`config.mk`:
```
export PLATFORM = ihp-sg13g2
export DESIGN_NAME = hdc_csr_v2_flat
export DESIGN_NICKNAME = d
export VERILOG_FILES = /design/src/rtl/hdc_csr_v2_if.sv /design/src/rtl/hdc_csr_v2.sv /design/src/flat_wrapper.sv
export SDC_FILE = /design/constraint.sdc
export NUM_CORES = 1
export LEC_CHECK = 0
export ABC_AREA = 1
export BUFFER_PORTS_ARGS = -buffer_cell sg13g2_buf_4
export CAP_MARGIN = 20
export CORE_MARGIN = 30
export CORE_UTILIZATION = 55
export DETAILED_ROUTE_END_ITERATION = 12
export HOLD_SLACK_MARGIN = 0.03
export PLACE_DENSITY = 0.8
export SKIP_LAST_GASP = 1
export SLEW_MARGIN = 20
export SYNTH_ARGS = -nofsm -noshare
export SYNTH_HDL_FRONTEND = slang
export SYNTH_SLANG_ARGS = --single-unit
```
`constraint.sdc`:
```
create_clock -name clk_i -period 1.7 [get_ports clk_i]
set_input_delay 0.425 -clock clk_i [delete_from_list [all_inputs] [get_ports clk_i]]
set_output_delay 0.425 -clock clk_i [all_outputs]
set_load 0.02 [all_outputs]
```
`src/rtl/hdc_csr_v2_if.sv`:
```
// Host-side CSR request/response handshake bundle for hdc_csr_v2.
// Latency: none (wires only).
// Backpressure: req side is valid/ready, rsp side is valid/ready; the slave owns both readies' meaning.
// Signals keep the block-level port names (suffix as seen from the CSR block):
//   csr_addr_i, csr_wr_data_i, csr_wr_en_i, csr_req_valid_i, csr_rsp_ready_i : host -> CSR
//   csr_req_ready_o, csr_rd_data_o, csr_rsp_valid_o                          : CSR -> host
interface hdc_csr_v2_if #(
    parameter int CSR_WIDTH      = 32,
    parameter int CSR_ADDR_WIDTH = 32
);
    logic [CSR_ADDR_WIDTH-1:0] csr_addr_i;
    logic [CSR_WIDTH-1:0]      csr_wr_data_i;
    logic                      csr_wr_en_i;
    logic                      csr_req_valid_i;
    logic                      csr_req_ready_o;
    logic [CSR_WIDTH-1:0]      csr_rd_data_o;
    logic                      csr_rsp_valid_o;
    logic                      csr_rsp_ready_i;

    // Host side.
    modport master (
        output csr_addr_i, csr_wr_data_i, csr_wr_en_i, csr_req_valid_i, csr_rsp_ready_i,
        input  csr_req_ready_o, csr_rd_data_o, csr_rsp_valid_o
    );

    // CSR block side.
    modport slave (
        input  csr_addr_i, csr_wr_data_i, csr_wr_en_i, csr_req_valid_i, csr_rsp_ready_i,
        output csr_req_ready_o, csr_rd_data_o, csr_rsp_valid_o
    );
endinterface

```
`src/rtl/hdc_csr_v2.sv`:
```
// CSR file for the SBD-HDC accelerator: config decode, input-sample FIFO, sticky overflow, start/soft-reset pulses.
// Latency: request accepted in cycle N -> response, register update, pulses and FIFO push visible in N+1.
// Backpressure: one response outstanding; csr_req_ready_o = !csr_rsp_valid_o || csr_rsp_ready_i.
//
// Ports: clk_i / rst_i (synchronous, active high); csr (hdc_csr_v2_if.slave) host request/response;
//   csr_start_o, soft_reset_o one-cycle pulses; in_valid/in_value/shift_amount_in/input_done is the
//   FIFO head, popped by in_ready; running/output_valid/out are core status; the remaining outputs are
//   binding/bundling fields and associative-memory bounds.
// Optional feature: define HDC_CSR_PERF_CNT_EN to add the saturating running-cycle counter at address 9.

// Small synchronous FIFO with flush. A push while full is taken only if a pop frees a slot in the
// same cycle; otherwise it is dropped and drop_o flags it.
module hdc_csr_v2_fifo #(
    parameter int WIDTH = 13,
    parameter int DEPTH = 4,
    parameter int CNT_W = $clog2(DEPTH) + 1
) (
    input  logic             clk_i,
    input  logic             rst_i,
    input  logic             flush_i,
    input  logic             push_i,
    input  logic [WIDTH-1:0] push_dat_i,
    input  logic             pop_i,
    output logic [WIDTH-1:0] head_dat_o,
    output logic             empty_o,
    output logic             full_o,
    output logic [CNT_W-1:0] count_o,
    output logic             drop_o
);
    localparam int PTR_W = $clog2(DEPTH);

    logic [WIDTH-1:0] mem_q [DEPTH];
    logic [PTR_W-1:0] wr_ptr_q, rd_ptr_q;
    logic [CNT_W-1:0] count_q;
    logic             pop_ok, push_ok;

    assign empty_o    = (count_q == '0);
    assign full_o     = (count_q == CNT_W'(DEPTH));
    assign count_o    = count_q;
    assign head_dat_o = mem_q[rd_ptr_q];

    assign pop_ok  = pop_i && !empty_o;
    assign push_ok = push_i && (!full_o || pop_ok);
    assign drop_o  = push_i && full_o && !pop_ok;

    // DEPTH is a power of two, so the pointers wrap by natural overflow.
    always_ff @(posedge clk_i) begin
        if (rst_i) begin
            wr_ptr_q <= '0;
            rd_ptr_q <= '0;
            count_q  <= '0;
            for (int i = 0; i < DEPTH; i++) begin
                mem_q[i] <= '0;
            end
        end else if (flush_i) begin
            wr_ptr_q <= '0;
            rd_ptr_q <= '0;
            count_q  <= '0;
        end else begin
            if (push_ok) begin
                mem_q[wr_ptr_q] <= push_dat_i;
                wr_ptr_q        <= wr_ptr_q + PTR_W'(1);
            end
            if (pop_ok) begin
                rd_ptr_q <= rd_ptr_q + PTR_W'(1);
            end
            case ({push_ok, pop_ok})
                2'b10:   count_q <= count_q + CNT_W'(1);
                2'b01:   count_q <= count_q - CNT_W'(1);
                default: count_q <= count_q;
            endcase
        end
    end
endmodule

module hdc_csr_v2 #(
    parameter int CSR_WIDTH      = 32,
    parameter int CSR_ADDR_WIDTH = 32,
    parameter int IN_FIFO_DEPTH  = 4,
    parameter int CNT_W          = $clog2(IN_FIFO_DEPTH) + 1
) (
    input  logic                 clk_i,
    input  logic                 rst_i,
    hdc_csr_v2_if.slave          csr,
    output logic                 csr_start_o,
    output logic                 soft_reset_o,
    // input FIFO head towards the core
    output logic                 in_valid,
    output logic [5:0]           in_value,
    output logic [5:0]           shift_amount_in,
    output logic                 input_done,
    input  logic                 in_ready,
    // core status
    input  logic                 running,
    input  logic                 output_valid,
    input  logic [4:0]           out,
    // binding fields
    output logic                 sliding_window_mode,
    output logic                 signature_encoding_mode,
    output logic                 shift_binding_mode,
    // bundling fields
    output logic                 acc1_mode,
    output logic                 cdt_mode,
    output logic                 acc2_mode,
    output logic [5:0]           window1_size,
    output logic [3:0]           cdt_k_factor,
    output logic [2:0]           thr1_val,
    output logic [6:0]           thr2_val,
    output logic                 or_mode,
    output logic                 am_write_encoded,
    // associative-memory bounds
    output logic [CSR_WIDTH-1:0] am_addr_base,
    output logic [CSR_WIDTH-1:0] am_addr_max
);
    typedef logic [CSR_ADDR_WIDTH-1:0] addr_t;

    localparam addr_t A_START  = addr_t'(0);
    localparam addr_t A_INPUT  = addr_t'(1);
    localparam addr_t A_STATUS = addr_t'(2);
    localparam addr_t A_PBIND  = addr_t'(3);
    localparam addr_t A_PBUND  = addr_t'(4);
    localparam addr_t A_AMBASE = addr_t'(5);
    localparam addr_t A_AMMAX  = addr_t'(6);
    localparam addr_t A_RESET  = addr_t'(7);
    localparam addr_t A_CLEAR  = addr_t'(8);
`ifdef HDC_CSR_PERF_CNT_EN
    localparam addr_t A_PERF   = addr_t'(9);
`endif

    // FIFO entry is the INPUT write payload without its ignored bit 0: {done, shift[5:0], value[5:0]}.
    localparam int ENT_W = 13;

    logic                 rsp_valid_q;
    logic [CSR_WIDTH-1:0] rd_data_q;
    logic                 start_q, soft_reset_q, clear_q, overflow_q;
    logic [CSR_WIDTH-1:0] p_binding_q, p_bundling_q, am_base_q, am_max_q;

    logic                 req_rdy, req_acc, wr_acc;
    logic                 push, pop;
    logic [ENT_W-1:0]     head;
    logic                 fifo_empty, fifo_full, fifo_drop;
    logic [CNT_W-1:0]     fifo_cnt;
    logic [CSR_WIDTH-1:0] rd_mux;

    // ---------------- handshake ----------------
    assign req_rdy = !rsp_valid_q || csr.csr_rsp_ready_i;
    assign req_acc = csr.csr_req_valid_i && req_rdy;
    assign wr_acc  = req_acc && csr.csr_wr_en_i;

    assign csr.csr_req_ready_o = req_rdy;
    assign csr.csr_rsp_valid_o = rsp_valid_q;
    assign csr.csr_rd_data_o   = rd_data_q;

    // ---------------- input FIFO ----------------
    assign push = wr_acc && (csr.csr_addr_i == A_INPUT);
    assign pop  = in_valid && in_ready;

    // Flush runs while soft_reset_o is high, so a push accepted in that same cycle is lost.
    hdc_csr_v2_fifo #(
        .WIDTH (ENT_W),
        .DEPTH (IN_FIFO_DEPTH),
        .CNT_W (CNT_W)
    ) u_in_fifo (
        .clk_i      (clk_i),
        .rst_i      (rst_i),
        .flush_i    (soft_reset_q),
        .push_i     (push),
        .push_dat_i (csr.csr_wr_data_i[13:1]),
        .pop_i      (pop),
        .head_dat_o (head),
        .empty_o    (fifo_empty),
        .full_o     (fifo_full),
        .count_o    (fifo_cnt),
        .drop_o     (fifo_drop)
    );

    assign in_valid        = !fifo_empty;
    assign in_value        = head[5:0];
    assign shift_amount_in = head[11:6];
    assign input_done      = head[12];

`ifdef HDC_CSR_PERF_CNT_EN
    // ---------------- running-cycle counter ----------------
    logic [CSR_WIDTH-1:0] perf_q;

    always_ff @(posedge clk_i) begin
        if (rst_i) begin
            perf_q <= '0;
        end else if (soft_reset_q || start_q) begin
            perf_q <= '0;
        end else if (running && (perf_q != '1)) begin
            perf_q <= perf_q + CSR_WIDTH'(1);
        end
    end
`endif

    // ---------------- read mux (samples state before this cycle's push/pop) ----------------
    always_comb begin
        rd_mux = '0;
        case (csr.csr_addr_i)
            A_INPUT: begin
                if (!fifo_empty) begin
                    rd_mux[13:1] = head;
                end
            end
            A_STATUS: begin
                rd_mux[0]            = running;
                rd_mux[1]            = in_ready;
                rd_mux[2]            = output_valid;
                rd_mux[7:3]          = out;
                rd_mux[8]            = fifo_empty;
                rd_mux[9]            = fifo_full;
                rd_mux[10]           = overflow_q;
                rd_mux[16 +: CNT_W]  = fifo_cnt;
            end
            A_PBIND:  rd_mux = p_binding_q;
            A_PBUND:  rd_mux = p_bundling_q;
            A_AMBASE: rd_mux = am_base_q;
            A_AMMAX:  rd_mux = am_max_q;
`ifdef HDC_CSR_PERF_CNT_EN
            A_PERF:   rd_mux = perf_q;
`endif
            default:  rd_mux = '0;
        endcase
    end

    // ---------------- response, registers, pulses ----------------
    always_ff @(posedge clk_i) begin
        if (rst_i) begin
            rsp_valid_q  <= 1'b0;
            rd_data_q    <= '0;
            start_q      <= 1'b0;
            soft_reset_q <= 1'b0;
            clear_q      <= 1'b0;
            p_binding_q  <= '0;
            p_bundling_q <= '0;
            am_base_q    <= '0;
            am_max_q     <= '0;
        end else begin
            if (req_acc) begin
                rsp_valid_q <= 1'b1;
                rd_data_q   <= csr.csr_wr_en_i ? '0 : rd_mux;
            end else if (csr.csr_rsp_ready_i) begin
                rsp_valid_q <= 1'b0;
            end

            start_q      <= wr_acc && (csr.csr_addr_i == A_START) && csr.csr_wr_data_i[0];
            soft_reset_q <= wr_acc && (csr.csr_addr_i == A_RESET) && csr.csr_wr_data_i[0];
            clear_q      <= wr_acc && (csr.csr_addr_i == A_CLEAR) && csr.csr_wr_data_i[0];

            if (wr_acc) begin
                case (csr.csr_addr_i)
                    A_PBIND:  p_binding_q  <= csr.csr_wr_data_i;
                    A_PBUND:  p_bundling_q <= csr.csr_wr_data_i;
                    A_AMBASE: am_base_q    <= csr.csr_wr_data_i;
                    A_AMMAX:  am_max_q     <= csr.csr_wr_data_i;
                    default:  ;
                endcase
            end
        end
    end

    // Overflow: soft reset beats a drop (entry is flushed anyway); a drop beats a same-cycle clear.
    always_ff @(posedge clk_i) begin
        if (rst_i) begin
            overflow_q <= 1'b0;
        end else if (soft_reset_q) begin
            overflow_q <= 1'b0;
        end else if (fifo_drop) begin
            overflow_q <= 1'b1;
        end else if (clear_q) begin
            overflow_q <= 1'b0;
        end
    end

    // ---------------- field decode ----------------
    assign csr_start_o             = start_q;
    assign soft_reset_o            = soft_reset_q;

    assign sliding_window_mode     = p_binding_q[0];
    assign signature_encoding_mode = p_binding_q[1];
    assign shift_binding_mode      = p_binding_q[2];

    assign acc1_mode               = p_bundling_q[0];
    assign cdt_mode                = p_bundling_q[1];
    assign acc2_mode               = p_bundling_q[2];
    assign window1_size            = p_bundling_q[8:3];
    assign cdt_k_factor            = p_bundling_q[12:9];
    assign thr1_val                = p_bundling_q[15:13];
    assign thr2_val                = p_bundling_q[22:16];
    assign or_mode                 = p_bundling_q[23];
    assign am_write_encoded        = p_bundling_q[24];

    assign am_addr_base            = am_base_q;
    assign am_addr_max             = am_max_q;
endmodule

```
`src/flat_wrapper.sv`:
```
// flat-port wrapper written by rule: the top's interface ports become plain ports
module hdc_csr_v2_flat 
#(
    parameter int CSR_WIDTH      = 32,
    parameter int CSR_ADDR_WIDTH = 32,
    parameter int IN_FIFO_DEPTH  = 4,
    parameter int CNT_W          = $clog2(IN_FIFO_DEPTH) + 1
)
  (clk_i, rst_i, csr_start_o, soft_reset_o, in_valid, in_value, shift_amount_in, input_done, in_ready, running, output_valid, out, sliding_window_mode, signature_encoding_mode, shift_binding_mode, acc1_mode, cdt_mode, acc2_mode, window1_size, cdt_k_factor, thr1_val, thr2_val, or_mode, am_write_encoded, am_addr_base, am_addr_max, csr_csr_addr_i, csr_csr_wr_data_i, csr_csr_wr_en_i, csr_csr_req_valid_i, csr_csr_rsp_ready_i, csr_csr_req_ready_o, csr_csr_rd_data_o, csr_csr_rsp_valid_o);
  hdc_csr_v2_if #(.CSR_WIDTH(CSR_WIDTH), .CSR_ADDR_WIDTH(CSR_ADDR_WIDTH)) csr_i ();
  input  logic clk_i;
  input  logic rst_i;
  output logic csr_start_o;
  output logic soft_reset_o;
  output logic in_valid;
  output logic [5:0] in_value;
  output logic [5:0] shift_amount_in;
  output logic input_done;
  input  logic in_ready;
  input  logic running;
  input  logic output_valid;
  input  logic [4:0] out;
  output logic sliding_window_mode;
  output logic signature_encoding_mode;
  output logic shift_binding_mode;
  output logic acc1_mode;
  output logic cdt_mode;
  output logic acc2_mode;
  output logic [5:0] window1_size;
  output logic [3:0] cdt_k_factor;
  output logic [2:0] thr1_val;
  output logic [6:0] thr2_val;
  output logic or_mode;
  output logic am_write_encoded;
  output logic [CSR_WIDTH-1:0] am_addr_base;
  output logic [CSR_WIDTH-1:0] am_addr_max;
  input wire logic [$bits(csr_i.csr_addr_i)-1:0] csr_csr_addr_i;
  input wire logic [$bits(csr_i.csr_wr_data_i)-1:0] csr_csr_wr_data_i;
  input wire logic [$bits(csr_i.csr_wr_en_i)-1:0] csr_csr_wr_en_i;
  input wire logic [$bits(csr_i.csr_req_valid_i)-1:0] csr_csr_req_valid_i;
  input wire logic [$bits(csr_i.csr_rsp_ready_i)-1:0] csr_csr_rsp_ready_i;
  output wire logic [$bits(csr_i.csr_req_ready_o)-1:0] csr_csr_req_ready_o;
  output wire logic [$bits(csr_i.csr_rd_data_o)-1:0] csr_csr_rd_data_o;
  output wire logic [$bits(csr_i.csr_rsp_valid_o)-1:0] csr_csr_rsp_valid_o;
  assign csr_i.csr_addr_i = csr_csr_addr_i;
  assign csr_i.csr_wr_data_i = csr_csr_wr_data_i;
  assign csr_i.csr_wr_en_i = csr_csr_wr_en_i;
  assign csr_i.csr_req_valid_i = csr_csr_req_valid_i;
  assign csr_i.csr_rsp_ready_i = csr_csr_rsp_ready_i;
  assign csr_csr_req_ready_o = csr_i.csr_req_ready_o;
  assign csr_csr_rd_data_o = csr_i.csr_rd_data_o;
  assign csr_csr_rsp_valid_o = csr_i.csr_rsp_valid_o;
  hdc_csr_v2 #(.CSR_WIDTH(CSR_WIDTH), .CSR_ADDR_WIDTH(CSR_ADDR_WIDTH), .IN_FIFO_DEPTH(IN_FIFO_DEPTH), .CNT_W(CNT_W)) u_core (.clk_i(clk_i), .rst_i(rst_i), .csr(csr_i), .csr_start_o(csr_start_o), .soft_reset_o(soft_reset_o), .in_valid(in_valid), .in_value(in_value), .shift_amount_in(shift_amount_in), .input_done(input_done), .in_ready(in_ready), .running(running), .output_valid(output_valid), .out(out), .sliding_window_mode(sliding_window_mode), .signature_encoding_mode(signature_encoding_mode), .shift_binding_mode(shift_binding_mode), .acc1_mode(acc1_mode), .cdt_mode(cdt_mode), .acc2_mode(acc2_mode), .window1_size(window1_size), .cdt_k_factor(cdt_k_factor), .thr1_val(thr1_val), .thr2_val(thr2_val), .or_mode(or_mode), .am_write_encoded(am_write_encoded), .am_addr_base(am_addr_base), .am_addr_max(am_addr_max));
endmodule
```
# After elaboration in Yosys (flattened, before gate mapping)

Memory sizes are Yosys's and may differ from the RTL's. A register that Yosys moved wholly into a read port is not among the register bits.
Cells that the tools add are included.
Widths: inputs -> output; s select.

Register bits: 172
Bits in writable memories: 52
Bits of input ports: 77
Output and inout port bits: 142
Word-level logic and storage cells: 84
Memories kept: 1

Memory list:

| memory                 | depth | width | read ports | clocked after memory_dff | write ports | line             | RTL |
|---|---|---|---|---|---|---|---|
| u_core.u_in_fifo.mem_q | 4     | 13    | 1          | 1                        | 4           | hdc_csr_v2.sv:32 | `logic [WIDTH-1:0] mem_q [DEPTH];` |

Add/sub/neg operators: 4
Eq/ne operators: 11
Muxes and demuxes: 24
Reduce and logical (&&, ||, !) cells: 31

Operators with widths:

| operator            | number |
|---|---|
| $eq 32x3->1 const B | 4 |
| $eq 32x2->1 const B | 2 |
| $pmux 10 s6         | 1 |
| $pmux 13 s4         | 1 |
| $eq 32x1->1 const B | 1 |
| $eq 32x4->1 const B | 1 |
| $logic_not 32->1    | 1 |
| $mux 32             | 1 |
| $pmux 3 s5          | 2 |
| $mux 13             | 2 |
| $logic_and 1x1->1   | 14 |
| $reduce_or 13->1    | 1 |
| $mux 1              | 11 |
| $pmux 2 s4          | 1 |
| $reduce_and 2->1    | 4 |
| $mux 2              | 3 |
| $pmux 3 s2          | 1 |
| $reduce_bool 2->1   | 3 |
| $pmux 1 s5          | 1 |
| $add 2x1->2 const B | 2 |
| $logic_not 1->1     | 4 |
| $add 3x1->3 const B | 1 |
| $eq 3x3->1 const B  | 1 |
| $logic_not 3->1     | 1 |
| other kinds (5)     | 6 |

# Depth between registers and ports, before layout

Gate-level depths: netlist of run 1.

Depth after elaboration: 12
Gate-level depth with buffers: 14
Mapped depth without buffers: 12

# Hierarchy

A second synthesis of run 1 with hierarchy kept.

Cells, all modules: 1421
Area, all modules: 20995.2 µm²

By module, submodules not included:

| module          | times used | cells each | area an instance (µm²) | sequential area each (µm²) |
|---|---|---|---|---|
| hdc_csr_v2      | 1          | 1040       | 15369.2                | 8083.2 |
| hdc_csr_v2_fifo | 1          | 381        | 5626.0                 | 2988.3 |

# Worst setup path after synthesis of run 1

No wires, ideal clock.

Kind: in2reg
From: input csr_csr_rsp_ready_i
To: memory u_core.u_in_fifo.mem_q[3][10]
Setup time: 0.119 ns
Arrival time: 1.507 ns
Data required time: 1.581 ns
Setup slack: 0.074 ns
Cell stages on the path: 14
Path buffers: 2
Cells stage by stage: nand2b_1 -> nand2_2 -> buf_4 -> nor2_2 -> nand2_1 -> inv_2 -> nand2_2 -> nor3_2 -> nand2_2 -> nand2_2 -> nand2_2 -> buf_8 -> nand2_2 -> nand2_1

RTL lines:

| element            | line               | RTL |
|---|---|---|
| start: declaration | flat_wrapper.sv:41 | `input wire logic [$bits(csr_i.csr_rsp_ready_i)-1:0] csr_csr_rsp_ready_i;` |
| end: declaration   | hdc_csr_v2.sv:32   |  |

==> results of run 1 <==
==> layer usage <==
metal | vias up | share of wire
Metal1 | 5751 | -
Metal2 | 5127 | 0.50
Metal3 | 398 | 0.45
Metal4 | 0 | 0.050
Metal5 | - | 0
==> layout make-up <==
| type | instances | share of cell area |
|---|---|---|
| tie | 226 | 0.0569 |
| clock buffer | 42 | 0.0593 |
| multi-input combinational | 907 | 0.271 |
| sequential | 226 | 0.384 |
| timing repair buffer | 452 | 0.199 |
| inverter | 155 | 0.0295 |
==> power by group through the flow <==
stage                     clock, mW  sequential [mW]  combinational (mW)
final                          4.83             7.21               0.399
after global routing           5.02             7.20               0.438
after CTS                      4.84             7.21               0.383
after detailed placement          0             7.27               0.380
after global placement            0             7.27               0.374
after floorplan                   0             7.27               0.170
==> stage by stage <==
step	setup TNS, ns	cells	cell area [um^2]
final	0	2008	28800
after global routing	-0.00890	2008	28800
after CTS	0	2006	28800
after detailed placement	-7.66	1956	27000
after global placement	-3.02	1956	27000
after floorplan	0	1628	22300
==> synthesized netlist by cell type (3+ instances only) <==
library cell,number
nor4_1,4
buf_1,67
nor2b_1,14
nand3_1,99
buf_2,35
buf_4,11
dfrbpq_1,226
nor2_2,19
nand2_2,19
nand2b_1,3
nor2_1,79
inv_2,3
o21ai_1,154
nand2_1,256
nor3_1,7
inv_1,152
a21oi_1,211
a22oi_1,34
==> cells by family (layout without fill, tap and decap cells) <==
family	Yosys count	count (layout)	synth area share
buffers and inverters	269	649	0.0887
flip-flops	226	226	0.535
AND/OR/NAND/NOR	506	506	0.197
other	1	226	0.000351
XOR/XNOR	2	2	0.00140
AO/OA/AOI/OAI	399	399	0.178
==> state kept, by name, indices dropped and copies added, names as in the netlist, named ones only <==
signal	flops
u_core.clear_q	1
u_core.u_in_fifo.wr_ptr_q	2
u_core.csr_start_o	1
u_core.soft_reset_o	1
u_core.u_in_fifo.count_o	3
u_core.p_binding_q	32
u_core.p_bundling_q	32
u_core.csr.csr_rd_data_o	32
u_core.am_addr_max	32
u_core.u_in_fifo.rd_ptr_q	2
u_core.u_in_fifo.mem_q	52
u_core.am_addr_base	32
u_core.csr.csr_rsp_valid_o	1
u_core.overflow_q	1
==> worst min path at each step <==
stage	endpoint	slack, ns
2_1_floorplan	u_core.u_in_fifo.mem_q[1][9]	0.27
3_3_place_gp	u_core.p_binding_q[22]	0.28
3_5_place_dp	u_core.p_binding_q[7]	0.28
4_1_cts	u_core.p_binding_q[7]	0.29
5_1_grt	u_core.am_addr_max[19]	0.28
6_report	u_core.p_binding_q[18]	0.29
==> repair_timing <==
item | 4_1_cts | 5_1_grt
setup buffers | 8 | 2
pin swaps | 2 | 4
hold endpoints to repair | 0 | 0
gates resized for setup | 5 | 8
endpoints found under the setup margin | 10 | 14
==> critical path, cell delays in order, from the launching register on <==
cell	delay, ns
dfrbpq_2	0.22
inv_1	0.05
buf_2	0.13
buf_1	0.11
nand2_1	0.06
a22oi_1	0.17
buf_4	0.17
==> impl_metrics.csv, run 1 <==
group,metric,value,unit
synthesis,synth_top_area_cell,"dfrbpq_1",
worst_setup_path,cp-start-kind,"flop",
global_route,grtUsagemetal4,0.00153,
synthesis,synth_warnings,1,
die,coreArea,37300,um^2
cts,cts-root-buf,"buf_8",
cts,htreeDepth,3,
global_route,grt_pass1_wl,83100,um
place,place_hpwl,45300,um
synthesis,yosysSeqAreaShare,0.535,
route,drt-metal2-wl,27900,um
die,ioPinCount,219,
worst_setup_path,endpoint,"shift_amount_in[0]",
pwr,power_per_cell_area,432,nW/um^2
global_route,use_metal2,0.276,
global_route,gr-total-overflow,0,
route,wl_metal3,25000,um
global_route,grt_max_degree,9,
die,chipHeight,254,um
worst_hold_path,min_path_type,"reg -> reg",
pwr,switching_share,0.151,
sta,worst_pin_slew,0.349,ns
route,drc,0,
cts,cts_tree,"built",
pwr,internal_power,10.6,mW
synthesis,synth_ff_type,"dfrbpq_1",
worst_setup_path,r2r_setup_slack,0.13,ns
global_route,grt.metal3_usage,0.179,
global_route,grt.busiest_layer,"Metal2",
synthesis,avgSynthCellArea,14.8,um^2
route,wirelength,55700,um
worst_setup_path,worstPathArrival,1.19,ns
worst_setup_path,cp.required,1.27,ns
sta,report.final.slew_viol_count,0,
pwr,power.share.combinational,0.032,
layout,final_cell_mix,"nand2_1, buf_4, tiehi",
pwr,leakagePower,754,nW
layout,drive_gt1_frac,0.210,
global_route,grt_pass1_vias,11200,
cts,cts_made_buffers,38,
global_route,antenna_found_initial,0,
worst_hold_path,hp-start,"u_core.p_binding_q[18]",
synthesis,syn_area,20700,um^2
sta,period_needed,1.62,ns
worst_setup_path,r2r.worst_path.cells,16,
global_route,grt.total_usage,0.112,
worst_hold_path,hold_depth,2,
synthesis,synth.area.top_cells,"dfrbpq_1, a21oi_1, nand2_1",
cts,holdBufCountCts,0,
sta,timing.final.crit_share,0.952,
place,gp_congestion,0.595,
layout,regArea,11100,um^2
worst_setup_path,path_class,"reg -> out",
sta,fanout_violations,0,
pwr,switchingPower,1.87,mW
route,vias_per_cell,5.62,
sta,finalClockSkew,0.00633,ns
job,cap_violations,0,
pwr,ir_drop,10600,uV
route,routedWlPerCell,27.7,um
sta,layout_setup_ws,0.0818,ns
sta,setup_viol,0,
layout,final_util,0.772,
sta,hold_slack,0.287,ns
layout,multi_input_area,7790,um^2
place,place_ws,-0.129,ns
die,die_w,254,um
sta,finalHoldViolCount,0,
cts,path_clk_slew,0.02,ns
worst_setup_path,crit_fanout,8,
cts,clk_latency,0.29,ns
pwr,pwr-share-seq,0.580,
cts,cts_sinks,226,
pwr,clock_power_share,0.388,
run_status,status,"completed",
die,n_tap_cell,0,
synthesis,ys_ff_latch,226,
layout,fin_nets,2083,
worst_setup_path,rr_endpoint,"u_core.csr.csr_rd_data_o[13]",
die,start_util,0.555,
layout,antenna-diode-count,0,
route,dr_wl_metal4,2760,um
route,dr.pass1.iters,5,
place,port_buffers,218,
worst_setup_path,crit_path_end_kind,"primary output",
die,dieArea,64500,um^2
route,vias,11300,
route,drt.antenna.violating_nets,0,
layout,area_growth,39.1,%
synthesis,ys_types,25,
cts,cts_buffer_depth,3,
pwr,finalPower,12.4,mW
synthesis,synth_cells,1403,
layout,fill_cells,1603,
route,drt-initial-drc-count,768,
die,num_rows,51,
synthesis,synth.top_cell.area_share,0.535,
sta,relSlewSlack,0.861,
sta,fmax,0.618,GHz
(Power assumes the default switching activity.)
==> inputs of run 2 (changes only) <==
Settings changed: CORE_MARGIN 30 to unset, CTS_CLUSTER_SIZE set to 4.
Clock period 1.7 ns to 1.5 ns, I/O delays scaled along.
==> impl_metrics.csv, run 2 (synthesized netlist as in run 1, its figures left out) <==
group,metric,value,unit
cts,cts-root-buf,"buf_8",
route,wirelength,73900,um
place,port_buffers,218,
layout,fill_cells,1006,
global_route,grt_pass1_wl,92000,um
layout,area_growth,54.9,%
sta,fmax,0.618,GHz
cts,clk_latency,0.39,ns
cts,path_clk_slew,0.02,ns
sta,setup_viol,23,
place,gp_congestion,0.523,
cts,cts_tree,"built",
global_route,grt.total_usage,0.154,
worst_setup_path,rr_endpoint,"u_core.csr.csr_rd_data_o[8]",
cts,holdBufCountCts,0,
worst_setup_path,cp.required,1.12,ns
worst_setup_path,r2r_setup_slack,-0.11,ns
sta,rsz0062_at_grt,"true",
cts,cts_buffer_depth,3,
layout,largest_register,"u_core.u_in_fifo.mem_q",
pwr,leakagePower,651,nW
worst_setup_path,r2r.worst_path.cells,17,
route,drt.antenna.violating_nets,0,
run_status,violations,"max-fanout violations, negative setup slack",
worst_setup_path,worstPathArrival,1.24,ns
sta,finalHoldViolCount,0,
sta,relSlewSlack,0.903,
sta,layout_setup_ws,-0.117,ns
die,die_w,229,um
route,vias_per_cell,6.67,
place,place_ws,-0.267,ns
layout,antenna-diode-count,0,
job,cap_violations,0,
sta,fanout_violations,1,
worst_setup_path,cp-start-kind,"flop",
layout,final_util,0.877,
worst_hold_path,hold_depth,3,
sta,period_needed,1.62,ns
global_route,grt_pass1_vias,12100,
worst_hold_path,min_path_type,"in -> reg",
sta,finalClockSkew,0.00542,ns
cts,htreeDepth,4,
cts,cts_sinks,226,
layout,multi_input_area,8030,um^2
die,chipHeight,229,um
layout,regArea,11100,um^2
die,dieArea,52500,um^2
sta,report.final.slew_viol_count,0,
die,n_tap_cell,0,
global_route,grt_max_degree,17,
layout,fin_nets,2176,
layout,final_cell_mix,"buf_4, tiehi, dfrbpq_1",
route,routedWlPerCell,35.1,um
pwr,power_per_cell_area,603,nW/um^2
route,dr.pass1.iters,5,
die,ioPinCount,219,
global_route,gr-total-overflow,0,
route,drt-initial-drc-count,1757,
worst_hold_path,hp-start,"csr_csr_wr_data_i[19]",
die,num_rows,50,
cts,cts_made_buffers,74,
place,place_hpwl,43400,um
worst_setup_path,crit_path_end_kind,"primary output",
worst_setup_path,path_class,"reg -> out",
layout,fin_cells,2105,
sta,fin_setup_tns,-1.09,ns
layout,final_common_cell,"buf_4",
worst_setup_path,crit_fanout,5,
worst_hold_path,min_to,"u_core.am_addr_max[19]",
die,start_util,0.566,
route,drc,0,
layout,drive_gt1_frac,0.256,
pwr,ir_drop,15400,uV
sta,worst_pin_slew,0.242,ns
route,vias,14000,
sta,hold_slack,0.168,ns
die,coreArea,36600,um^2
layout,largest_register_ffs,52,
sta,timing.final.crit_share,1.08,
global_route,antenna_found_initial,0,
place,dp_cells,1965,
run_status,status,"finished with violations",
[run 2: cell types whose count changed in the layout (fill, tap and decap cells not counted), sizes merged]
cell,change
inv,+1
buf,+96
[run 2: routing by layer]
metal	up-vias	wire [um]	track usage
Metal1	5967	-	-
Metal2	6539	33300	0.402
Metal3	1483	29000	0.224
Metal4	44	11400	0.00792
Metal5	-	221	0.000402
[run 2: repair_timing]
item,4_1_cts,5_1_grt
gates resized for setup,40,83
setup buffers,39,30
pin swaps,10,28
endpoints found under the setup margin,14,101
[run 2: cell type report]
cell class                      count  area share
Clock buffer                       81       0.114
Clock inverter                      1    0.000226
Inverter                          155      0.0268
Multi-Input combinational cell    907       0.250
Sequential cell                   226       0.346
Tie cell                          226      0.0512
Timing Repair Buffer              509       0.212
[run 2: worst max-delay path, cell delays in order, from the launching register on]
cell and delay [ns]:
dfrbpq_2 0.22, inv_4 0.06, buf_2 0.12, nand2_1 0.09
a22oi_1 0.16, buf_2 0.13, buf_8 0.08
[run 2: how the worst max path moves through the flow]
stage / startpoint / end / depth (start not counted)
after floorplan: csr_csr_rsp_ready_i / u_core.u_in_fifo.mem_q[3][10] / 14
after global placement: csr_csr_addr_i[12] / u_core.csr.csr_rd_data_o[27] / 14
after detailed placement: csr_csr_addr_i[8] / u_core.csr.csr_rd_data_o[29] / 14
after CTS: flop / shift_amount_in[2] / 5
after global routing: flop / u_core.csr.csr_rd_data_o[11] / 16
final: flop / in_value[2] / 6
[run 2: where the power goes]
group | switching, mW | total (mW) | internal (mW)
Combinational | 0.335 | 0.515 | 0.180
Sequential | 0.000688 | 8.18 | 8.18
Clock | 2.87 | 10.6 | 7.77
[run 2: through the flow]
step	total power [mW]	instance area, um^2
2_1_floorplan	8.43	22300
3_3_place_gp	8.66	27200
3_5_place_dp	8.67	27200
6_report	19.3	32100
5_1_grt	19.6	32100
4_1_cts	19.0	31400
==> inputs of run 3 (changes only) <==
Settings changed: RECOVER_POWER set to 50.
==> impl_metrics.csv, run 3 (synthesized netlist as in run 1, its figures left out) <==
group,metric,value,unit
worst_setup_path,crit_fanout,8,
route,vias_per_cell,6.66,
die,n_tap_cell,0,
cts,cts_tree,"built",
run_status,violations,"max-fanout violations, negative setup slack",
cts,clk_latency,0.39,ns
worst_setup_path,path_class,"reg -> reg",
global_route,gr-total-overflow,0,
sta,timing.final.crit_share,1.09,
layout,largest_register_ffs,52,
sta,relSlewSlack,0.898,
place,port_buffers,218,
route,dr.pass1.iters,5,
worst_hold_path,min_to,"u_core.am_addr_max[27]",
sta,report.final.slew_viol_count,0,
sta,fanout_violations,1,
worst_setup_path,r2r.worst_path.cells,16,
route,vias,14000,
global_route,grt.metal3_usage,0.224,
die,num_rows,50,
worst_setup_path,crit_path_end_kind,"flop",
sta,finalClockSkew,0.00818,ns
global_route,antenna_found_initial,0,
layout,fill_cells,1117,
die,chipHeight,229,um
worst_hold_path,hold_depth,3,
sta,finalHoldViolCount,0,
layout,area_growth,50.3,%
route,drc,0,
pwr,leakagePower,669,nW
global_route,grt.total_usage,0.154,
worst_hold_path,hp-start,"csr_csr_wr_data_i[27]",
place,place_hpwl,43400,um
cts,cts_buffer_depth,3,
global_route,grt.busiest_layer,"Metal2",
run_status,status,"finished with violations",
sta,fmax,0.612,GHz
die,ioPinCount,219,
route,routedWlPerCell,35.1,um
die,coreArea,36600,um^2
sta,layout_setup_ws,-0.135,ns
sta,period_needed,1.63,ns
layout,final_common_cell,"buf_1",
global_route,grt_pass1_vias,12100,
sta,rsz0062_at_grt,"true",
pwr,power_per_cell_area,621,nW/um^2
route,wirelength,74000,um
worst_hold_path,min_path_type,"in -> reg",
place,placed_area,27200,um^2
layout,final_cell_mix,"buf_1, tiehi, nand2_1, dfrbpq_1, a21oi_1",
layout,antenna-diode-count,0,
cts,cts_sinks,226,
sta,setup_viol,80,
pwr,ir_drop,15500,uV
sta,worst_pin_slew,0.257,ns
cts,cts-root-buf,"buf_8",
layout,largest_register,"u_core.u_in_fifo.mem_q",
cts,cts_made_buffers,74,
worst_setup_path,rr_endpoint,"u_core.csr.csr_rd_data_o[8]",
die,die_w,229,um
route,drt-initial-drc-count,1835,
worst_setup_path,worstPathArrival,1.90,ns
layout,fin_cells,2105,
worst_setup_path,cp.required,1.76,ns
die,dieArea,52500,um^2
worst_setup_path,cp-start-kind,"flop",
place,dp_cells,1965,
cts,htreeDepth,4,
global_route,grtUsagemetal4,0.00792,
global_route,use_metal2,0.402,
worst_setup_path,r2r_setup_slack,-0.13,ns
layout,drive_gt1_frac,0.194,
layout,fin_nets,2176,
global_route,grt_max_degree,17,
job,cap_violations,0,
global_route,grt_pass1_wl,92000,um
route,drt.antenna.violating_nets,0,
layout,postLayoutCellArea,31100,um^2
die,start_util,0.566,
place,gp_congestion,0.523,
cts,path_clk_slew,0.02,ns
==> run 3: cell types whose count changed in the layout (fill, tap and decap cells not counted) <==
cell / before / now
nand2_2: 53 / 52
buf_4: 254 / 126
nand2_1: 222 / 223
and2_2: 2 / 1
buf_2: 35 / 34
and2_1: 0 / 1
buf_1: 159 / 288
==> run 3: what timing repair did <==
item,in CTS,in global routing
gates resized for setup,40,83
setup endpoints to repair,14,101
pin swaps,10,28
hold buffers,0,0
setup buffers,39,30
==> run 3: layout make-up <==
type,count,area [um^2],area share
Inverter,155,860,0.0276
Tie cell,226,1640,0.0527
Timing Repair Buffer,509,5860,0.188
Sequential cell,226,11100,0.356
Clock inverter,1,7.26,0.000233
Clock buffer,81,3650,0.117
Multi-Input combinational cell,907,8030,0.258
==> run 3: critical path, cell delays in order, from the launching register on <==
cell	delay (ns)
dfrbpq_2	0.23
buf_8	0.11
a21oi_1	0.09
a22oi_1	0.12
buf_1	0.10
buf_1	0.07
buf_1	0.07
buf_1	0.07
buf_1	0.07
buf_1	0.07
buf_1	0.07
buf_1	0.07
nand3_1	0.08
nor2b_2	0.11
nand2_2	0.04
nand2_2	0.05
a21oi_1	0.07
==> run 3: worst max path at each step <==
stage | startpoint | end | slack, ns
after CTS | flop | shift_amount_in[2] | -0.04
after global routing | flop | u_core.csr.csr_rd_data_o[11] | -0.24
final | flop | u_core.csr.csr_rd_data_o[8] | -0.13
after global placement | csr_csr_addr_i[12] | u_core.csr.csr_rd_data_o[27] | -0.20
after detailed placement | csr_csr_addr_i[8] | u_core.csr.csr_rd_data_o[29] | -0.27
after floorplan | csr_csr_rsp_ready_i | u_core.u_in_fifo.mem_q[3][10] | -0.05
==> run 3: metrics by stage <==
step / setup TNS, ns / power, mW / hold slack, ns / util / worst slack [ns]
floorplan: -2.26 / 8.43 / 0.265 / - / -0.0528
global placement: -25.38 / 8.66 / 0.275 / 0.745 / -0.205
detailed placement: -34.95 / 8.67 / 0.278 / 0.745 / -0.267
CTS: -0.222 / 19.0 / 0.140 / 0.859 / -0.0372
global route: -15.63 / 19.6 / 0.146 / 0.851 / -0.236
finish: -2.68 / 19.3 / 0.167 / 0.851 / -0.135
==> run 3: power by group <==
part | switching (mW) | internal (mW) | total [mW]
Clock | 2.87 | 7.77 | 10.6
Combinational | 0.335 | 0.177 | 0.512
Sequential | 0.000685 | 8.18 | 8.18
==> run 3: layer usage <==
layer   up-vias  routed length, um
Metal5        -                456
Metal4       64              11200
Metal3     1421              28800
Metal2     6576              33400
Metal1     5962                  -
